Note: the PDK is modified. The flow below ran on ASAP7 with modified .lib files, in which the cells' delays, pin capacitances and power were randomly rescaled. The results are therefore not those of the original ASAP7. The other PDK files (.lef, .gds, wire RC) are unchanged.

--- config.mk ---
export PLATFORM = asap7
export DESIGN_NAME = phase_accumulator
export DESIGN_NICKNAME = d
export VERILOG_FILES = /design/src/rtl/phase_acc_pkg.sv /design/src/rtl/pa_serializer.sv /design/src/rtl/phase_accumulator.sv
export SDC_FILE = /design/constraint.sdc
export NUM_CORES = 1
export LEC_CHECK = 0
export BUFFER_PORTS_ARGS = -buffer_cell BUFx4_ASAP7_75t_R
export CORE_ASPECT_RATIO = 0.6
export CORE_MARGIN = 1
export CORE_UTILIZATION = 35
export CORNER = WC
export CTS_BUF_LIST = BUFx8_ASAP7_75t_R
export CTS_CLUSTER_DIAMETER = 40
export DETAILED_ROUTE_END_ITERATION = 8
export SETUP_SLACK_MARGIN = 2.0
export SLEW_MARGIN = 0
export SYNTH_ARGS = -nofsm -noshare
export SYNTH_HDL_FRONTEND = slang
export SYNTH_SLANG_ARGS = --single-unit
export WC_NLDM_LIB_FILES = /design/modified/asap7sc7p5t_AO_RVT_SS_nldm_211120.lib /design/modified/asap7sc7p5t_INVBUF_RVT_SS_nldm_220122.lib /design/modified/asap7sc7p5t_OA_RVT_SS_nldm_211120.lib /design/modified/asap7sc7p5t_SIMPLE_RVT_SS_nldm_211120.lib /design/modified/asap7sc7p5t_SEQ_RVT_SS_nldm_220123.lib
--- constraint.sdc ---
# times in ps, capacitances in fF
create_clock -name clk -period 1340 [get_ports clk]
set_input_delay 335 -clock clk [delete_from_list [all_inputs] [get_ports clk]]
set_output_delay 335 -clock clk [all_outputs]
set_load 3 [all_outputs]
--- src/rtl/phase_acc_pkg.sv ---
// Shared constants for the phase accumulator slice.
//   PHASE_W_DEF : accumulator / frequency control word width
//   ADDR_W_DEF  : phase MSBs emitted per output word
//   CHUNK_W_DEF : bits emitted per clock; ADDR_W must be a multiple of it
//   NCH_DEF     : chunks per word (ADDR_W / CHUNK_W)
package phase_acc_pkg;

  localparam int PHASE_W_DEF = 20;
  localparam int ADDR_W_DEF  = 12;
  localparam int CHUNK_W_DEF = 2;
  localparam int NCH_DEF     = ADDR_W_DEF / CHUNK_W_DEF;

  // Width of a counter over 0..n-1. A single-chunk word still gets one bit
  // so the counter port never collapses to zero width.
  function automatic int cnt_width(input int n);
    return (n > 1) ? $clog2(n) : 1;
  endfunction

endpackage

--- src/rtl/pa_serializer.sv ---
// Chunk serializer: latches an ADDR_W-bit word every NCH cycles and emits it
// CHUNK_W bits per clock, most significant chunk first.
//   clk, rstn : clock, asynchronous active-low reset
//   en        : 1 = run, 0 = clear all state and outputs
//   word_in   : word to latch on the frame-start edge (cnt == 0)
//   cnt       : frame counter, 0..NCH-1 (also the observable state)
//   vld       : aout/isout carry stream data
//   aout      : current chunk
//   isout     : high on the first chunk of each word
//
// Stream semantics: there is no back-pressure. Every cycle with vld=1 carries
// exactly one chunk; the consumer must accept it in that cycle. isout marks
// the first chunk of a word, and words follow back-to-back with no gaps.
module pa_serializer
  import phase_acc_pkg::*;
#(
  parameter int ADDR_W  = ADDR_W_DEF,
  parameter int CHUNK_W = CHUNK_W_DEF,
  localparam int NCH    = ADDR_W / CHUNK_W,
  localparam int CNT_W  = cnt_width(NCH)
) (
  input  logic               clk,
  input  logic               rstn,
  input  logic               en,
  input  logic [ADDR_W-1:0]  word_in,
  output logic [CNT_W-1:0]   cnt,
  output logic               vld,
  output logic [CHUNK_W-1:0] aout,
  output logic               isout
);

  logic [ADDR_W-1:0]  w_q;
  logic [CNT_W-1:0]   cnt_nxt;
  logic [CHUNK_W-1:0] chunk [NCH];

  // chunk[k] is slice k of the held word, counted from the MSB end.
  for (genvar gi = 0; gi < NCH; gi++) begin : g_chunk
    assign chunk[gi] = w_q[ADDR_W-1-gi*CHUNK_W -: CHUNK_W];
  end

  always_comb begin
    cnt_nxt = cnt + 1'b1;
    if (cnt == CNT_W'(NCH - 1)) begin
      cnt_nxt = '0;
    end
  end

  always_ff @(posedge clk or negedge rstn) begin
    if (!rstn) begin
      w_q   <= '0;
      cnt   <= '0;
      vld   <= 1'b0;
      aout  <= '0;
      isout <= 1'b0;
    end else if (!en) begin
      w_q   <= '0;
      cnt   <= '0;
      vld   <= 1'b0;
      aout  <= '0;
      isout <= 1'b0;
    end else if (cnt == '0) begin
      // The top chunk comes straight from word_in: w_q is only being
      // loaded on this edge, so it cannot supply it yet.
      w_q   <= word_in;
      aout  <= word_in[ADDR_W-1 -: CHUNK_W];
      isout <= 1'b1;
      vld   <= 1'b1;
      cnt   <= cnt_nxt;
    end else begin
      aout  <= chunk[cnt];
      isout <= 1'b0;
      vld   <= 1'b1;
      cnt   <= cnt_nxt;
    end
  end

endmodule

--- src/rtl/phase_accumulator.sv ---
// Phase accumulator with serialized phase-address output.
// The phase register advances by FCW once per word; the top ADDR_W bits of
// the phase in force at each word start are streamed out CHUNK_W bits/clock.
//   clk   : clock, all state on its rising edge
//   rstn  : asynchronous active-low reset
//   En    : 1 = run, 0 = clear phase and idle
//   FCW   : frequency control word (unsigned), sampled at word start only
//   Vld   : Aout/ISout carry valid stream data
//   Aout  : current address chunk, MSB chunk first
//   ISout : start-of-word flag
module phase_accumulator
  import phase_acc_pkg::*;
#(
  parameter int PHASE_W = PHASE_W_DEF,
  parameter int ADDR_W  = ADDR_W_DEF,
  parameter int CHUNK_W = CHUNK_W_DEF
) (
  input  logic               clk,
  input  logic               rstn,
  input  logic               En,
  input  logic [PHASE_W-1:0] FCW,
  output logic               Vld,
  output logic [CHUNK_W-1:0] Aout,
  output logic               ISout
);

  localparam int NCH   = ADDR_W / CHUNK_W;
  localparam int CNT_W = cnt_width(NCH);

  logic [PHASE_W-1:0] p_q;
  logic [CNT_W-1:0]   ser_cnt;
  logic               word_start;

  // The phase only moves on the edge where the serializer takes a new word,
  // so FCW changes mid-word land at the next word boundary.
  assign word_start = (ser_cnt == '0);

  // Modulo-2^PHASE_W wrap is the natural truncation of the adder.
  always_ff @(posedge clk or negedge rstn) begin
    if (!rstn) begin
      p_q <= '0;
    end else if (!En) begin
      p_q <= '0;
    end else if (word_start) begin
      p_q <= p_q + FCW;
    end
  end

  pa_serializer #(
    .ADDR_W  (ADDR_W),
    .CHUNK_W (CHUNK_W)
  ) u_ser (
    .clk     (clk),
    .rstn    (rstn),
    .en      (En),
    .word_in (p_q[PHASE_W-1 -: ADDR_W]),
    .cnt     (ser_cnt),
    .vld     (Vld),
    .aout    (Aout),
    .isout   (ISout)
  );

endmodule

--- asap7_excerpts/config.mk ---
# Excerpt of asap7/config.mk
# The design's config.mk overrides what is set with ?=.
export DONT_USE_CELLS          = *x1p*_ASAP7* *xp*_ASAP7*
export DONT_USE_CELLS          += SDF* ICG*
export PLACE_DENSITY ?= 0.60
export MIN_ROUTING_LAYER       ?= M2
export MIN_CLK_ROUTING_LAYER   ?= M4
export MAX_ROUTING_LAYER       ?= M7
--- asap7_excerpts/tech.lef ---
# Excerpt of asap7/lef/asap7_tech_1x_201209.lef
LAYER M2
  TYPE ROUTING ;
  DIRECTION HORIZONTAL ;
  WIDTH 0.018 ;
  PITCH 0.045 0.036 ;
END M2
LAYER M3
  TYPE ROUTING ;
  DIRECTION VERTICAL ;
  PITCH 0.036 ;
  WIDTH 0.018 ;
END M3
LAYER M4
  TYPE ROUTING ;
  DIRECTION HORIZONTAL ;
  PITCH 0.048 ;
  WIDTH 0.024 ;
END M4
LAYER M5
  TYPE ROUTING ;
  DIRECTION VERTICAL ;
  PITCH 0.048 ;
  WIDTH 0.024 ;
END M5
LAYER M6
  TYPE ROUTING ;
  DIRECTION HORIZONTAL ;
  PITCH 0.064 ;
  WIDTH 0.032 ;
END M6
LAYER M7
  TYPE ROUTING ;
  DIRECTION VERTICAL ;
  PITCH 0.064 ;
  WIDTH 0.032 ;
  TYPE ROUTING ;
  DIRECTION VERTICAL ;
END M7
# Excerpt of asap7/lef/asap7sc7p5t_28_R_1x_220121a.lef
SITE asap7sc7p5t
  CLASS CORE ;
  SIZE 0.054 BY 0.270 ;
END asap7sc7p5t
--- asap7_excerpts/setRC.tcl ---
# Excerpt of asap7/setRC.tcl
# kohm/um and fF/um, for estimates until the routed wires are extracted.
set_layer_rc -layer M2 -resistance 4.62311E-02 -capacitance 1.84542E-01
set_layer_rc -layer M3 -resistance 3.63251E-02 -capacitance 1.53955E-01
set_layer_rc -layer M4 -resistance 2.03083E-02 -capacitance 1.89434E-01
set_layer_rc -layer M5 -resistance 1.93005E-02 -capacitance 1.71593E-01
set_layer_rc -layer M6 -resistance 1.18619E-02 -capacitance 1.76146E-01
set_layer_rc -layer M7 -resistance 1.25311E-02 -capacitance 1.47030E-01
set_wire_rc -signal -resistance 3.23151E-02 -capacitance 1.73323E-01
set_wire_rc -clock -resistance 5.13971E-02 -capacitance 1.44549E-01
--- asap7_excerpts/modified/cells.lib ---
/* modified .lib: these are not the original PDK's values */
/* Excerpt of the modified library that the flow read. Cells: for some kinds of gate, the type with
   the most total area after synthesis of the first run. It also covers part of the worst setup path
   after layout of the first run. Some of that path's arcs have their delay table, with only the
   index points near the path's slews and loads. Where several tables fit an arc's edges, the
   slowest sets its delay; tables that set no delay on this path are left out. Further tables are
   examples, with their first few index points only. Units and nominal conditions, the same in each
   file, are given once. Everything else is left out. */
/* /design/modified/asap7sc7p5t_AO_RVT_SS_nldm_211120.lib (modified) */
library (asap7sc7p5t_AO_RVT_SS_nldm_211120) {
  delay_model : table_lookup;
  capacitive_load_unit (1,ff);
  leakage_power_unit : "1pW";
  time_unit : "1ps";
  voltage_unit : "1V";
  input_threshold_pct_fall : 50;
  input_threshold_pct_rise : 50;
  nom_voltage : 0.63;
  output_threshold_pct_fall : 50;
  output_threshold_pct_rise : 50;
  slew_lower_threshold_pct_fall : 10;
  slew_lower_threshold_pct_rise : 10;
  slew_upper_threshold_pct_fall : 90;
  slew_upper_threshold_pct_rise : 90;
  lu_table_template (delay_template_7x7_x1) {
    variable_1 : input_net_transition;
    variable_2 : total_output_net_capacitance;
  }
  cell (AO21x1_ASAP7_75t_R) {
    area : 0.08748;
    leakage_power () {
      value : 4244.22;
    }
    pin (Y) {
      direction : output;
      function : "(A1 * A2) + (B)";
      max_capacitance : 46.08;
      timing () {
        related_pin : "A1";
        timing_sense : positive_unate;
        timing_type : combinational;
        cell_fall (delay_template_7x7_x1) {
          index_1 ("20, 40, 80, 160");
          index_2 ("1.44, 2.88, 5.76");
          values ( \
            "52.0641, 62.7839, 82.3557", \
            "60.1866, 70.9179, 90.5549", \
            "72.4405, 83.4476, 103.426", \
            "88.844, 100.235, 120.261" \
          );
        }
      }
    }
    pin (A1) {
      direction : input;
      capacitance : 0.540231;
    }
    pin (A2) {
      direction : input;
      capacitance : 0.554665;
    }
    pin (B) {
      direction : input;
      capacitance : 0.555598;
    }
  }
}
/* /design/modified/asap7sc7p5t_INVBUF_RVT_SS_nldm_220122.lib (modified) */
library (asap7sc7p5t_INVBUF_RVT_SS_nldm_211120) {
  lu_table_template (delay_template_7x7_x1) {
    variable_1 : input_net_transition;
    variable_2 : total_output_net_capacitance;
  }
  cell (BUFx2_ASAP7_75t_R) {
    area : 0.0729;
    leakage_power () {
      value : 2979.72;
    }
    pin (Y) {
      direction : output;
      function : "A";
      max_capacitance : 92.16;
    }
    pin (A) {
      direction : input;
      capacitance : 0.511565;
    }
  }
  cell (BUFx4_ASAP7_75t_R) {
    area : 0.10206;
    pin (Y) {
      direction : output;
      function : "A";
      max_capacitance : 184.32;
      timing () {
        related_pin : "A";
        timing_sense : positive_unate;
        timing_type : combinational;
        cell_fall (delay_template_7x7_x1) {
          index_1 ("5, 10");
          index_2 ("2.88, 5.76, 11.52");
          values ( \
            "41.7417, 47.5715, 56.9541", \
            "43.4168, 49.244, 58.6674" \
          );
        }
      }
    }
    pin (A) {
      direction : input;
      capacitance : 0.516499;
    }
  }
  cell (INVx1_ASAP7_75t_R) {
    area : 0.04374;
    leakage_power () {
      value : 1195.1;
    }
    pin (Y) {
      direction : output;
      function : "!A";
      max_capacitance : 46.08;
      timing () {
        related_pin : "A";
        timing_sense : negative_unate;
        timing_type : combinational;
        cell_fall (delay_template_7x7_x1) {
          index_1 ("160, 320");
          index_2 ("0.72, 1.44, 2.88");
          values ( \
            "57.3671, 76.7721, 105.162", \
            "76.7854, 104.125, 144.013" \
          );
        }
      }
    }
    pin (A) {
      direction : input;
      capacitance : 0.71767;
    }
  }
}
/* /design/modified/asap7sc7p5t_OA_RVT_SS_nldm_211120.lib (modified) */
library (asap7sc7p5t_OA_RVT_SS_nldm_211120) {
  lu_table_template (delay_template_7x7_x1) {
    variable_1 : input_net_transition;
    variable_2 : total_output_net_capacitance;
  }
  cell (OAI21x1_ASAP7_75t_R) {
    area : 0.11664;
    leakage_power () {
      value : 4448.46;
    }
    pin (Y) {
      direction : output;
      function : "(!A1 * !A2) + (!B)";
      max_capacitance : 46.08;
      timing () {
        related_pin : "A1";
        timing_sense : negative_unate;
        timing_type : combinational;
        cell_rise (delay_template_7x7_x1) {
          index_1 ("5, 10, 20");
          index_2 ("0.72, 1.44, 2.88");
          values ( \
            "15.8677, 20.7777, 30.447", \
            "17.349, 22.2357, 31.9745", \
            "20.5258, 25.4248, 35.1814" \
          );
        }
      }
    }
    pin (A1) {
      direction : input;
      capacitance : 1.48067;
    }
    pin (A2) {
      direction : input;
      capacitance : 1.25909;
    }
    pin (B) {
      direction : input;
      capacitance : 1.68129;
    }
  }
}
/* /design/modified/asap7sc7p5t_SIMPLE_RVT_SS_nldm_211120.lib (modified) */
library (asap7sc7p5t_SIMPLE_RVT_SS_nldm_211120) {
  lu_table_template (delay_template_7x7_x1) {
    variable_1 : input_net_transition;
    variable_2 : total_output_net_capacitance;
  }
  power_lut_template (power_template_7x7_x1) {
    variable_1 : input_transition_time;
    variable_2 : total_output_net_capacitance;
  }
  cell (AND2x2_ASAP7_75t_R) {
    area : 0.08748;
    leakage_power () {
      value : 4855.69;
    }
    pin (Y) {
      direction : output;
      function : "(A * B)";
      max_capacitance : 92.16;
      timing () {
        related_pin : "B";
        timing_sense : positive_unate;
        timing_type : combinational;
        cell_fall (delay_template_7x7_x1) {
          index_1 ("20, 40, 80");
          index_2 ("1.44, 2.88");
          values ( \
            "63.0351, 71.8256", \
            "76.5013, 85.1308", \
            "97.3357, 106.758" \
          );
        }
      }
      internal_power () {
        related_pin : "B";
        rise_power (power_template_7x7_x1) {
          index_1 ("5, 10, 20");
          index_2 ("1.44, 2.88, 5.76");
          values ( \
            "0.118021, 0.123163, 0.12773", \
            "0.116577, 0.121379, 0.126071", \
            "0.113559, 0.118006, 0.122437" \
          );
        }
      }
    }
    pin (A) {
      direction : input;
      capacitance : 0.666769;
    }
    pin (B) {
      direction : input;
      capacitance : 0.730678;
    }
  }
  cell (MAJx2_ASAP7_75t_R) {
    area : 0.13122;
    leakage_power () {
      value : 4547.2;
    }
    pin (Y) {
      direction : output;
      function : "(A * B) + (A * C) + (B * C)";
      max_capacitance : 92.16;
      timing () {
        related_pin : "C";
        timing_sense : positive_unate;
        timing_type : combinational;
        when : "(!A * B)";
        cell_fall (delay_template_7x7_x1) {
          index_1 ("20, 40");
          index_2 ("1.44, 2.88");
          values ( \
            "82.4984, 92.3471", \
            "92.1511, 101.982" \
          );
        }
      }
    }
    pin (A) {
      direction : input;
      capacitance : 0.639262;
    }
    pin (B) {
      direction : input;
      capacitance : 1.20316;
    }
    pin (C) {
      direction : input;
      capacitance : 1.01501;
    }
  }
  cell (NAND2x1_ASAP7_75t_R) {
    area : 0.08748;
    leakage_power () {
      value : 1805.22;
    }
    pin (Y) {
      direction : output;
      function : "(!A) + (!B)";
      max_capacitance : 46.08;
      internal_power () {
        related_pin : "B";
        rise_power (power_template_7x7_x1) {
          index_1 ("5, 10");
          index_2 ("0.72, 1.44");
          values ( \
            "0.151737, 0.156483", \
            "0.145505, 0.151448" \
          );
        }
      }
    }
    pin (A) {
      direction : input;
      capacitance : 1.24861;
    }
    pin (B) {
      direction : input;
      capacitance : 1.248;
    }
  }
  cell (NAND3x1_ASAP7_75t_R) {
    area : 0.16038;
    pin (Y) {
      direction : output;
      function : "(!A) + (!B) + (!C)";
      max_capacitance : 46.08;
      timing () {
        related_pin : "C";
        timing_sense : negative_unate;
        timing_type : combinational;
        cell_rise (delay_template_7x7_x1) {
          index_1 ("40, 80, 160");
          index_2 ("0.72, 1.44");
          values ( \
            "52.9685, 60.951", \
            "72.4304, 82.6549", \
            "99.5149, 113.671" \
          );
        }
      }
    }
    pin (A) {
      direction : input;
      capacitance : 1.62716;
    }
    pin (B) {
      direction : input;
      capacitance : 1.581;
    }
    pin (C) {
      direction : input;
      capacitance : 1.51103;
    }
  }
  cell (NOR2x1_ASAP7_75t_R) {
    area : 0.08748;
    leakage_power () {
      value : 1839.44;
    }
    pin (Y) {
      direction : output;
      function : "(!A * !B)";
      max_capacitance : 46.08;
      timing () {
        related_pin : "A";
        timing_sense : negative_unate;
        timing_type : combinational;
        cell_rise (delay_template_7x7_x1) {
          index_1 ("5, 10");
          index_2 ("0.72, 1.44");
          values ( \
            "17.9887, 23.9873", \
            "20.0941, 26.1372" \
          );
        }
      }
    }
    pin (A) {
      direction : input;
      capacitance : 1.29748;
    }
    pin (B) {
      direction : input;
      capacitance : 1.3188;
    }
  }
  cell (OR3x1_ASAP7_75t_R) {
    area : 0.08748;
    leakage_power () {
      value : 2511.64;
    }
    pin (Y) {
      direction : output;
      function : "(A) + (B) + (C)";
      max_capacitance : 46.08;
    }
    pin (A) {
      direction : input;
      capacitance : 0.741392;
    }
    pin (B) {
      direction : input;
      capacitance : 0.689719;
    }
    pin (C) {
      direction : input;
      capacitance : 0.690422;
    }
  }
  cell (OR4x1_ASAP7_75t_R) {
    area : 0.10206;
    pin (Y) {
      direction : output;
      function : "(A) + (B) + (C) + (D)";
      max_capacitance : 46.08;
      timing () {
        related_pin : "D";
        timing_sense : positive_unate;
        timing_type : combinational;
        cell_fall (delay_template_7x7_x1) {
          index_1 ("20, 40, 80, 160");
          index_2 ("1.44, 2.88");
          values ( \
            "108.938, 125.595", \
            "114.208, 130.852", \
            "123.387, 140.091", \
            "135.225, 152.677" \
          );
        }
      }
    }
    pin (A) {
      direction : input;
      capacitance : 0.747884;
    }
    pin (B) {
      direction : input;
      capacitance : 0.688338;
    }
    pin (C) {
      direction : input;
      capacitance : 0.682902;
    }
    pin (D) {
      direction : input;
      capacitance : 0.708677;
    }
  }
  cell (TIEHIx1_ASAP7_75t_R) {
    area : 0.04374;
    leakage_power () {
      value : 1.55736;
    }
    pin (H) {
      direction : output;
      function : "1";
    }
  }
  cell (XNOR2x2_ASAP7_75t_R) {
    area : 0.16038;
    leakage_power () {
      value : 5936.73;
    }
    pin (Y) {
      direction : output;
      function : "(A * B) + (!A * !B)";
      max_capacitance : 92.16;
      timing () {
        related_pin : "A";
        timing_sense : positive_unate;
        timing_type : combinational;
        when : "B";
        cell_rise (delay_template_7x7_x1) {
          index_1 ("5, 10, 20");
          index_2 ("1.44, 2.88");
          values ( \
            "48.6611, 57.6415", \
            "50.6806, 59.6642", \
            "54.6608, 63.6279" \
          );
        }
      }
    }
    pin (A) {
      direction : input;
      capacitance : 0.938279;
    }
    pin (B) {
      direction : input;
      capacitance : 0.893143;
    }
  }
}
/* /design/modified/asap7sc7p5t_SEQ_RVT_SS_nldm_220123.lib (modified) */
library (asap7sc7p5t_SEQ_RVT_SS_nldm_220123) {
  lu_table_template (delay_template_7x7) {
    variable_1 : input_net_transition;
    variable_2 : total_output_net_capacitance;
  }
  power_lut_template (passive_power_template_7x1) {
    variable_1 : input_transition_time;
  }
  cell (DFFASRHQNx1_ASAP7_75t_R) {
    area : 0.37908;
    leakage_power () {
      value : 6807.46;
    }
    pin (QN) {
      direction : output;
      function : "IQN";
      max_capacitance : 46.08;
      timing () {
        related_pin : "CLK";
        timing_sense : non_unate;
        timing_type : rising_edge;
        cell_rise (delay_template_7x7) {
          index_1 ("5, 10, 20");
          index_2 ("0.72, 1.44");
          values ( \
            "77.6734, 86.0482", \
            "79.5707, 87.9606", \
            "83.4005, 91.7984" \
          );
        }
      }
    }
    pin (CLK) {
      direction : input;
      capacitance : 0.529458;
      internal_power () {
        when : "(!D * !RESETN * !SETN * !QN)";
        rise_power (passive_power_template_7x1) {
          index_1 ("5, 10");
          values ( \
            "0.129483, 0.128525" \
          );
        }
      }
    }
    pin (D) {
      direction : input;
      capacitance : 0.643929;
    }
    pin (RESETN) {
      direction : input;
      capacitance : 0.858911;
    }
    pin (SETN) {
      direction : input;
      capacitance : 1.25222;
    }
    ff (IQN,IQNN) {
      clear : "!SETN";
      clocked_on : "CLK";
      next_state : "!D";
      preset : "!RESETN";
    }
  }
}
The following results are with the modified .lib, not the original.
# [Word level (Yosys, flattened, before mapping)]
# Cells that the tools add are included.
[totals] regBits=39 latchBits=0 ram_bits=0 rom_bits=0 inputBits=23 elab_cells=27 mem_count=0
[classes] addsub=2 n_mul=0 div=0 order_cmp=1 eq_ne=2 n_shift=0 muxes=14 n_bitwise=1 n_reduce_logical=1
[ops] cell="$mux 20" n=2
[ops] cell="$mux 12" n=2
[ops] cell="$add 20x20->20" n=1
[ops] cell="$mux 2" n=4
[ops] cell="$bmux 2 s3" n=1
[ops] cell="$mux 3" n=2
[ops] cell="$ge 4x4->1 const B" n=1
[ops] cell="$not 3->4" n=1
[ops] cell="$add 3x1->3 const B" n=1
[ops] cell="$eq 3x3->1 const B" n=1
[ops] cell="$logic_not 3->1" n=1
[ops] cell="$mux 1" n=3
[ops] cell="$ne 2x1->1 const B" n=1

# [Depth between registers and ports, before layout]
# Gate-level depths: netlist of the first run.
[depth] depth_word=6 ltp_mapped=11

# [By module]
# Synthesis of the first run repeated with hierarchy kept, for this count alone.
[unflattened] hier_cells=376 area_unflattened_um2=49.907
[by_module_without_submodules] mod="phase_accumulator" n_inst=1 cells_per_inst=294 area_each_um2=36.523 seq_area_each_um2=7.582
[by_module_without_submodules] mod="pa_serializer" n_inst=1 cells_per_inst=82 area_each_um2=13.384 seq_area_each_um2=7.203

# [Worst setup path after synthesis of the first run]
# Ideal clock, no wire load.
[synth_path] path_type="input -> register" from="in FCW[0]" to="reg p_q[18]" setup_time_ps=45.7 arrival_ps=1103.5 required_ps=1294.3 slack_ps=190.8 cell_stages=10 n_path_buf=0 path_cell_list="AND2x2 FAx1 INVx1 MAJx2 MAJx2 AO22x1 AO21x1 AO21x1 OR4x1 NAND3x1"
[synth_between] elab_chain_cells=3
[synth_rtl] element="from (decl)" line_no="phase_accumulator.sv:21" text="input logic [PHASE_W-1:0] FCW,"
[synth_rtl] element="$add 20x20->20" line_no="phase_accumulator.sv:45" text="p_q <= p_q + FCW;"
[synth_rtl] element="$mux 20" line_no="phase_accumulator.sv:44" text="end else if (word_start) begin"
[synth_rtl] element="$mux 20" line_no="phase_accumulator.sv:42" text="end else if (!En) begin"
[synth_rtl] element="to (signal assigned)" line_no="phase_accumulator.sv:45"
[synth_rtl] element="to (decl)" line_no="phase_accumulator.sv:30" text="logic [PHASE_W-1:0] p_q;"
# Every way passes these cells. The select of a mux whose other input is x is not followed.
# A chain may end at the register's enable or synchronous reset.

# [Final worst setup path of the first run]
# Ends and elaborated chain as after synthesis.

# [Use of the excerpt's cells after synthesis of the first run]
[synth_cell_usage] lib_cell="DFFASRHQNx1" n=39 area_um2=14.784
[synth_cell_usage] lib_cell="AND2x2" n=31 area_um2=2.712
[synth_cell_usage] lib_cell="NAND2x1" n=31 area_um2=2.712
[synth_cell_usage] lib_cell="XNOR2x2" n=16 area_um2=2.566
[synth_cell_usage] lib_cell="AO21x1" n=27 area_um2=2.362
[synth_cell_usage] lib_cell="INVx1" n=43 area_um2=1.881
[synth_cell_usage] lib_cell="OAI21x1" n=12 area_um2=1.400
[synth_cell_usage] lib_cell="BUFx2" n=12 area_um2=0.875
[synth_cell_usage] lib_cell="NOR2x1" n=9 area_um2=0.787
[synth_cell_usage] lib_cell="NAND3x1" n=4 area_um2=0.642
[synth_cell_usage] lib_cell="OR3x1" n=7 area_um2=0.612
[synth_cell_usage] lib_cell="MAJx2" n=4 area_um2=0.525
[synth_cell_usage] lib_cell="OR4x1" n=5 area_um2=0.510
[synth_cell_usage] lib_cell="BUFx4" n=1 area_um2=0.102
[synth_cell_usage] lib_cell="TIEHIx1" n=1 area_um2=0.044
[synth_cell_usage] lib_cell="types not in the excerpt (29)" n=134 area_um2=16.665
[synth_cell_usage] lib_cell="total" n=376 area_um2=49.178

# [Cell delays on the worst setup path of the routed design of the first run]
# With extracted wires. A load is pins plus wire; the timer also models wire resistance, so a delay can differ from the table's value at that load.
[layout_launch] path_type="input -> register" input_arrival_ps=335.0
[layout_arcs] lib_cell="BUFx4" pins="A -> Y" edge_in_out="fall -> fall" input_wire_delay_ps=0.0 in_slew_ps=0.1 load_fF=3.91 arc_delay_ps=42.1
[layout_arcs] lib_cell="AND2x2" pins="B -> Y" edge_in_out="fall -> fall" input_wire_delay_ps=0.3 in_slew_ps=24.5 load_fF=1.68 arc_delay_ps=67.5
[layout_arcs] lib_cell="FAx1" pins="CI -> CON" edge_in_out="fall -> rise" input_wire_delay_ps=0.1 in_slew_ps=32.9 load_fF=2.04 arc_delay_ps=96.3
[layout_arcs] lib_cell="INVx1" pins="A -> Y" edge_in_out="rise -> fall" input_wire_delay_ps=0.1 in_slew_ps=167.3 load_fF=0.65 arc_delay_ps=56.4
[layout_arcs] lib_cell="MAJx2" pins="A -> Y" edge_in_out="fall -> fall" input_wire_delay_ps=0.0 in_slew_ps=66.1 load_fF=1.14 arc_delay_ps=100.3
[layout_arcs] lib_cell="MAJx2" pins="C -> Y" edge_in_out="fall -> fall" input_wire_delay_ps=0.1 in_slew_ps=33.5 load_fF=2.20 arc_delay_ps=94.1
[layout_arcs] lib_cell="AO22x1" pins="B1 -> Y" edge_in_out="fall -> fall" input_wire_delay_ps=0.1 in_slew_ps=43.5 load_fF=1.67 arc_delay_ps=74.6
[layout_arcs] lib_cell="AO21x1" pins="A1 -> Y" edge_in_out="fall -> fall" input_wire_delay_ps=0.1 in_slew_ps=36.8 load_fF=5.13 arc_delay_ps=84.4
[layout_arcs] lib_cell="AO21x1" pins="A1 -> Y" edge_in_out="fall -> fall" input_wire_delay_ps=1.0 in_slew_ps=82.3 load_fF=2.16 arc_delay_ps=78.3
[layout_arcs] lib_cell="OR4x1" pins="D -> Y" edge_in_out="fall -> fall" input_wire_delay_ps=0.1 in_slew_ps=42.3 load_fF=1.49 arc_delay_ps=115.3
[layout_arcs] lib_cell="NAND3x1" pins="C -> Y" edge_in_out="fall -> rise" input_wire_delay_ps=0.1 in_slew_ps=53.5 load_fF=0.78 arc_delay_ps=60.3
[layout_path_end] arrival_ps=1206.9 required_ps=1374.2 slack_ps=167.3

The following results are with the modified .lib, not the original.
==> run metrics, run 1 <==
status complete, no violations; RSZ-0062 raised after global routing no; Initial Util a little over a third; Pleak roughly 1100 nW; min-delay worst type register to register; Reg2Reg Depth 11; Final WS setup 167.3 ps; Clock Tree Root BUFx8; post-synthesis cell count roughly 380; drt first pass iters 3; data required time of the worst path 1374 ps; wire length on M2 slightly below 500 um; startpoint type of the worst setup path primary input; worst skew pair latency between 70 and 80 ps; WHS Path Cells 1; DR WL/cell 2.183 um; P per Cell Area 1824 mW/mm^2; # DRC 0; GRT Util Overall slightly below 7%; Top FF cell, synth DFFASRHQNx1; area grow syn2layout 11.50%; port bufs 26; post-synthesis sequential area ratio a little under a third; worst vdd ir about 510 uV; Ys Warns 1; setup bufs post-CTS 0; Final setup viols 0; clock slew at reported path FFs 27 ps; WP data arrival around 1200 ps; register-to-register setup slack between 300 and 400 ps; Tot Pwr approximately 0.00010 W; M3 WL post-DR roughly 450 um; clk sinks 39; initial drt markers between 90 and 100; Place WS 90.60 ps; first-pass GRT wire length 1676 um; # nets final 453; Netlist cell types 44; Fillers between 600 and 700; Core Box Area 135.7 um^2; cell taking the most area after synthesis DFFASRHQNx1; Max Clk Rate between 800 and 900 MHz; CTS Buf Count 5; Hold Path End p_q[1]$_DFFE_PN0P_; CTS Buffer Depth 2; Slew @ Worst Pin about 220 ps; syn_area_per_cell 0.1308 um^2; Die H ~11 um; final wirelength between 1000 and 1500 um; RR Endpoint p_q[18]$_DFFE_PN0P_; Worst Path Max Fanout 5; Std-Cell Rows 33; TritonCTS clock tree built; vias per inst 7.651; FF-to-FF Start p_q[0]$_DFFE_PN0P_; most common cell in the netlist INVx1; share of post-route cells with drive strength above 1 31.86%; max-slew headroom at the worst pin between 30% and 40%; gp weighted congestion between 0.5 and 0.6; post-DP HPWL around 810 um; CP Class primary input to register; area of the die approximately 190 um^2; PostCTS Resize Cnt 0; post-route clock period utilization between 80% and 90%; largest net degree at the start of global routing 40; vias in the first global route 3287; gr ovfl total 0; via count around 3800; skew final slightly below 5 ps; fin crit period about 1200 ps; synth cell count leaders INVx1 (43), DFFASRHQNx1 (39), AND2x2 (31), NAND2x1 (31), AO21x1 (27); post-route ant nets 0; Slew Viols, Final 0; Final Hold Viols 0; hold path start p_q[1]$_DFFE_PN0P_; TNS Setup 0 ps; mapped cell area just under 50 um^2; ys async rst share 100.0%; Yosys top cell area share 30.06%; Synth area leaders DFFASRHQNx1 (30%), AND2x2 (5.5%), NAND2x1 (5.5%); Yosys reg bits 39; n_diodes 0; CP Capture Type register; DR WL M4 between 100 and 150 um; top layer in use M5; # IOs 27; H-tree levels 2; die width between 15 and 20 um; maxcap violations 0; hold_buf cts 0
[power by group]
part / leakage [nW] / total [W] / switching (W) / internal, W
sequential: 133 / 0.0000223 / 0.00000690 / 0.0000153
combinational: 961 / 0.0000579 / 0.0000329 / 0.0000240
clock: 30.3 / 0.0000198 / 0.0000117 / 0.00000812
[routing by layer]
layer  global-route usage (%)  vias up
M4                      2.312       20
M2                      18.31     2157
M6                          0        0
M7                          0        -
M3                      11.41      238
M1                          -     1380
M5                      1.432        0
[logic make-up after synthesis]
| logic type | after synthesis | synth area share, % |
|---|---|---|
| AO/OA/AOI/OAI | 113 | 27.07 |
| XOR/XNOR | 28 | 9.309 |
| adder cells (fa/ha/maj) | 5 | 1.482 |
| buffers and inverters | 67 | 8.183 |
| flip-flops | 39 | 30.06 |
| other | 1 | 0.08894 |
| AND/OR/NAND/NOR | 123 | 23.81 |
[worst max-delay path: stages]
cell and delay, ps:
BUFx4 42, AND2x2 68, FAx1 96, INVx1 56, MAJx2 100, MAJx2 94, AO22x1 75, AO21x1 84
AO21x1 78, OR4x1 115, NAND3x1 60
[cells in the final DEF, fill, tap and decap left out, types with 6 or more instances in the layout]
master / count
AND2x2: 31
NOR2x1: 9
AND3x1: 18
AO22x1: 10
AO21x1: 27
OR3x1: 7
OA21x2: 11
AND4x1: 6
XOR2x2: 6
OA211x2: 11
OAI21x1: 12
DFFASRHQNx1: 39
OAI22x1: 7
AO32x1: 19
XNOR2x2: 16
XNOR2x1: 6
NAND2x1: 31
TIEHIx1: 39
INVx1: 43
BUFx4: 26
[how the worst max path moves through the flow]
stage,startpoint,endpoint,slack [ps],depth (start not counted)
floorplan,FCW[0],p_q[18]$_DFFE_PN0P_,191,10
global placement,FCW[0],p_q[18]$_DFFE_PN0P_,103,11
detailed placement,FCW[0],p_q[18]$_DFFE_PN0P_,91,11
CTS,FCW[0],p_q[18]$_DFFE_PN0P_,171,11
global route,FCW[0],p_q[18]$_DFFE_PN0P_,142,11
finish,FCW[0],p_q[18]$_DFFE_PN0P_,167,11
[cell type report]
cell class / instances / area, um^2 / share of cell area, %
Clock buffer: 5 / 0.8748 / 1.595
Clock inverter: 3 / 0.1895 / 0.3457
Inverter: 45 / 2.041 / 3.722
Multi-Input combinational cell: 269 / 30.33 / 55.30
Sequential cell: 39 / 14.78 / 26.96
Tap cell: 66 / 1.925 / 3.510
Tie cell: 39 / 1.706 / 3.111
Timing Repair Buffer: 30 / 2.989 / 5.451
[flip-flops by register name, summed over array words and instances (netlist names)]
signal       flops
p_q             20
u_ser.aout       2
u_ser.chunk     12
u_ser.cnt        3
u_ser.isout      1
u_ser.vld        1
[metrics by stage]
| stage | instances | hold WS [ps] | utilization (%) | cell area [um^2] |
|---|---|---|---|---|
| floorplan | 414 | 93.43 | - | 50.84 |
| global placement | 488 | 99.91 | 39.63 | 53.77 |
| detailed placement | 488 | 99.93 | 39.63 | 53.77 |
| CTS | 496 | 100.5 | 40.41 | 54.84 |
| global route | 496 | 103.1 | 40.41 | 54.84 |
| finish | 496 | 99.54 | 40.41 | 54.84 |
(Power assumes the default switching activity.)
==> inputs of run 2 (changes only) <==
- RECOVER_POWER: not set -> 50
The following results are with the modified .lib, not the original.
==> run 2 against run 1 <==
The flow now finishes with violations (max-slew violations). Critical path depth is the same. Critical endpoint unchanged. Clock skew stayed put. Die area stayed put. Sequential power is essentially flat. Cell count stayed put. Clock-buffer cell count stayed put. Sequential share of layout area barely moved. Largest power group unchanged. Routed wire length unchanged. Via count is the same. Global-route usage is the same. Cell area fell by 0.11%.
==> run metrics, run 2 (synthesized netlist as in run 1, its figures left out) <==
post-DP HPWL ~810 um; CTS Buffer Depth 2; gr ovfl total 0; first-pass GRT wire length ~1700 um; hold_buf cts 0; CP Class primary input to register; Reg with most FFs p_q; Final Hold Viols 0; max-slew headroom at the worst pin -5.727%; data required time of the worst path 1374 ps; Final Util between 40% and 50%; M3 WL post-DR 448 um; max FFs per register 20; setup bufs post-CTS 0; placed cell count around 490; clk sinks 39; status complete, but fails checks; CP Capture Type register; largest net degree at the start of global routing 40; n_diodes 0; P per Cell Area around 1800 mW/mm^2; RSZ-0062 raised after global routing no; Worst Path Max Fanout 5; share of post-route cells with drive strength above 1 about a third; post-route ant nets 0; wire length on M2 494 um; Final WS setup about 170 ps; DR WL/cell 2.183 um; commonest non-fill, non-tap cells in the layout INVx1 (43), DFFASRHQNx1 (39), TIEHIx1 (39); failing checks max-slew violations; Worst path slowest cell OR4x1; Max Clk Rate approximately 850 MHz; # DRC 0; Slew @ Worst Pin ~340 ps; H-tree levels 2; TritonCTS clock tree built; Std-Cell Rows 33; Die H roughly 11 um; Place WS approximately 90 ps; via count roughly 3800; vias per inst roughly 7.7; Clock Tree Root BUFx8; gp weighted congestion between 0.5 and 0.6; flip-flop and latch area about 15 um^2; Core Box Area between 100 and 150 um^2; area grow syn2layout 11.39%; area of the multi-input gates just over 30 um^2; min-delay worst type register to register; Slew Viols, Final 40; Final setup viols 0; final wirelength between 1000 and 1500 um; Pleak approximately 1100 nW; Fillers ~650; maxcap violations 0; skew final 4.959 ps; fin crit period 1173 ps; CTS Buf Count 5; vias in the first global route approximately 3300; max incr delay on CP around 120 ps; clock slew at reported path FFs approximately 27 ps; die width approximately 17 um; startpoint type of the worst setup path primary input; DR WL M4 ~120 um; # IOs 27; post-route clock period utilization between 80% and 90%; WP data arrival between 1000 and 1500 ps; drt first pass iters 3; Top Family by Delay on Critical Path adder cells; Initial Util between 30% and 40%; TNS Setup 0 ps; buffers plus inverters on the worst setup path 2; most common cell after layout, fill and taps aside INVx1; # nets final about 450; GRT Util Overall about 6.8%; area of the die around 190 um^2; worst skew pair latency about 75 ps; PostCTS Resize Cnt 0; crit-path cells BUFx4 > AND2x2 > FAx1 > INVx1 > MAJx2 > MAJx2 > AO22x1 > AO21x1 > AO21x1 > OR4x1 > NAND3x1; port bufs 26; worst vdd ir just over 500 uV; initial drt markers between 90 and 100; Non-Filler Instances approximately 500
==> run 2: cell types whose count changed in the layout (fill, tap and decap cells not counted) <==
cell   before  now
BUFx2       3    5
BUFx4      26   24
==> run 2: where the power goes <==
group          total (W)  internal (W)  switching [W]
clock          0.0000198    0.00000812      0.0000117
combinational  0.0000578     0.0000239      0.0000329
sequential     0.0000223     0.0000153     0.00000690
==> run 2: through the flow <==
step,total power [W],hold slack (ps),instance area [um^2]
after CTS,0.00009978,100.5,54.84
after global placement,0.00007945,99.91,53.77
final,0.0001000,99.54,54.78
after global routing,0.0001040,103.1,54.78
after detailed placement,0.00007976,99.93,53.77
after floorplan,0.00007263,93.43,50.84
==> run 2: final timing paths <==
path / slack, ps / endpoint / startpoint / cells past startpoint
max in group asynchronous: 941 / p_q[9]$_DFFE_PN0P_ / rstn / 1
worst max register to register: 301 / p_q[18]$_DFFE_PN0P_ / p_q[0]$_DFFE_PN0P_ / 11
min in group asynchronous: 334 / p_q[19]$_DFFE_PN0P_ / rstn / 1
worst min-delay path: 100 / p_q[1]$_DFFE_PN0P_ / p_q[1]$_DFFE_PN0P_ / 1
worst min register to register: 100 / p_q[1]$_DFFE_PN0P_ / p_q[1]$_DFFE_PN0P_ / 1
worst max-delay path: 167 / p_q[18]$_DFFE_PN0P_ / FCW[0] / 11
==> run 2: metal layers <==
layer  GRT usage, %  vias up  part of all wire [%]
M5            1.432        0                   1.9
M7                0        -                     0
M1                -     1380                     -
M6                0        0                     0
M2            18.31     2157                    46
M4            2.312       20                    11
M3            11.41      238                    41
==> run 2: cell type report <==
type                            instances  share of cell area (%)
Inverter                               45                   3.726
Sequential cell                        39                   26.99
Multi-Input combinational cell        269                   55.36
Tie cell                               39                   3.114
Clock inverter                          3                  0.3460
Tap cell                               66                   3.513
Clock buffer                            5                   1.597
Timing Repair Buffer                   30                   5.350
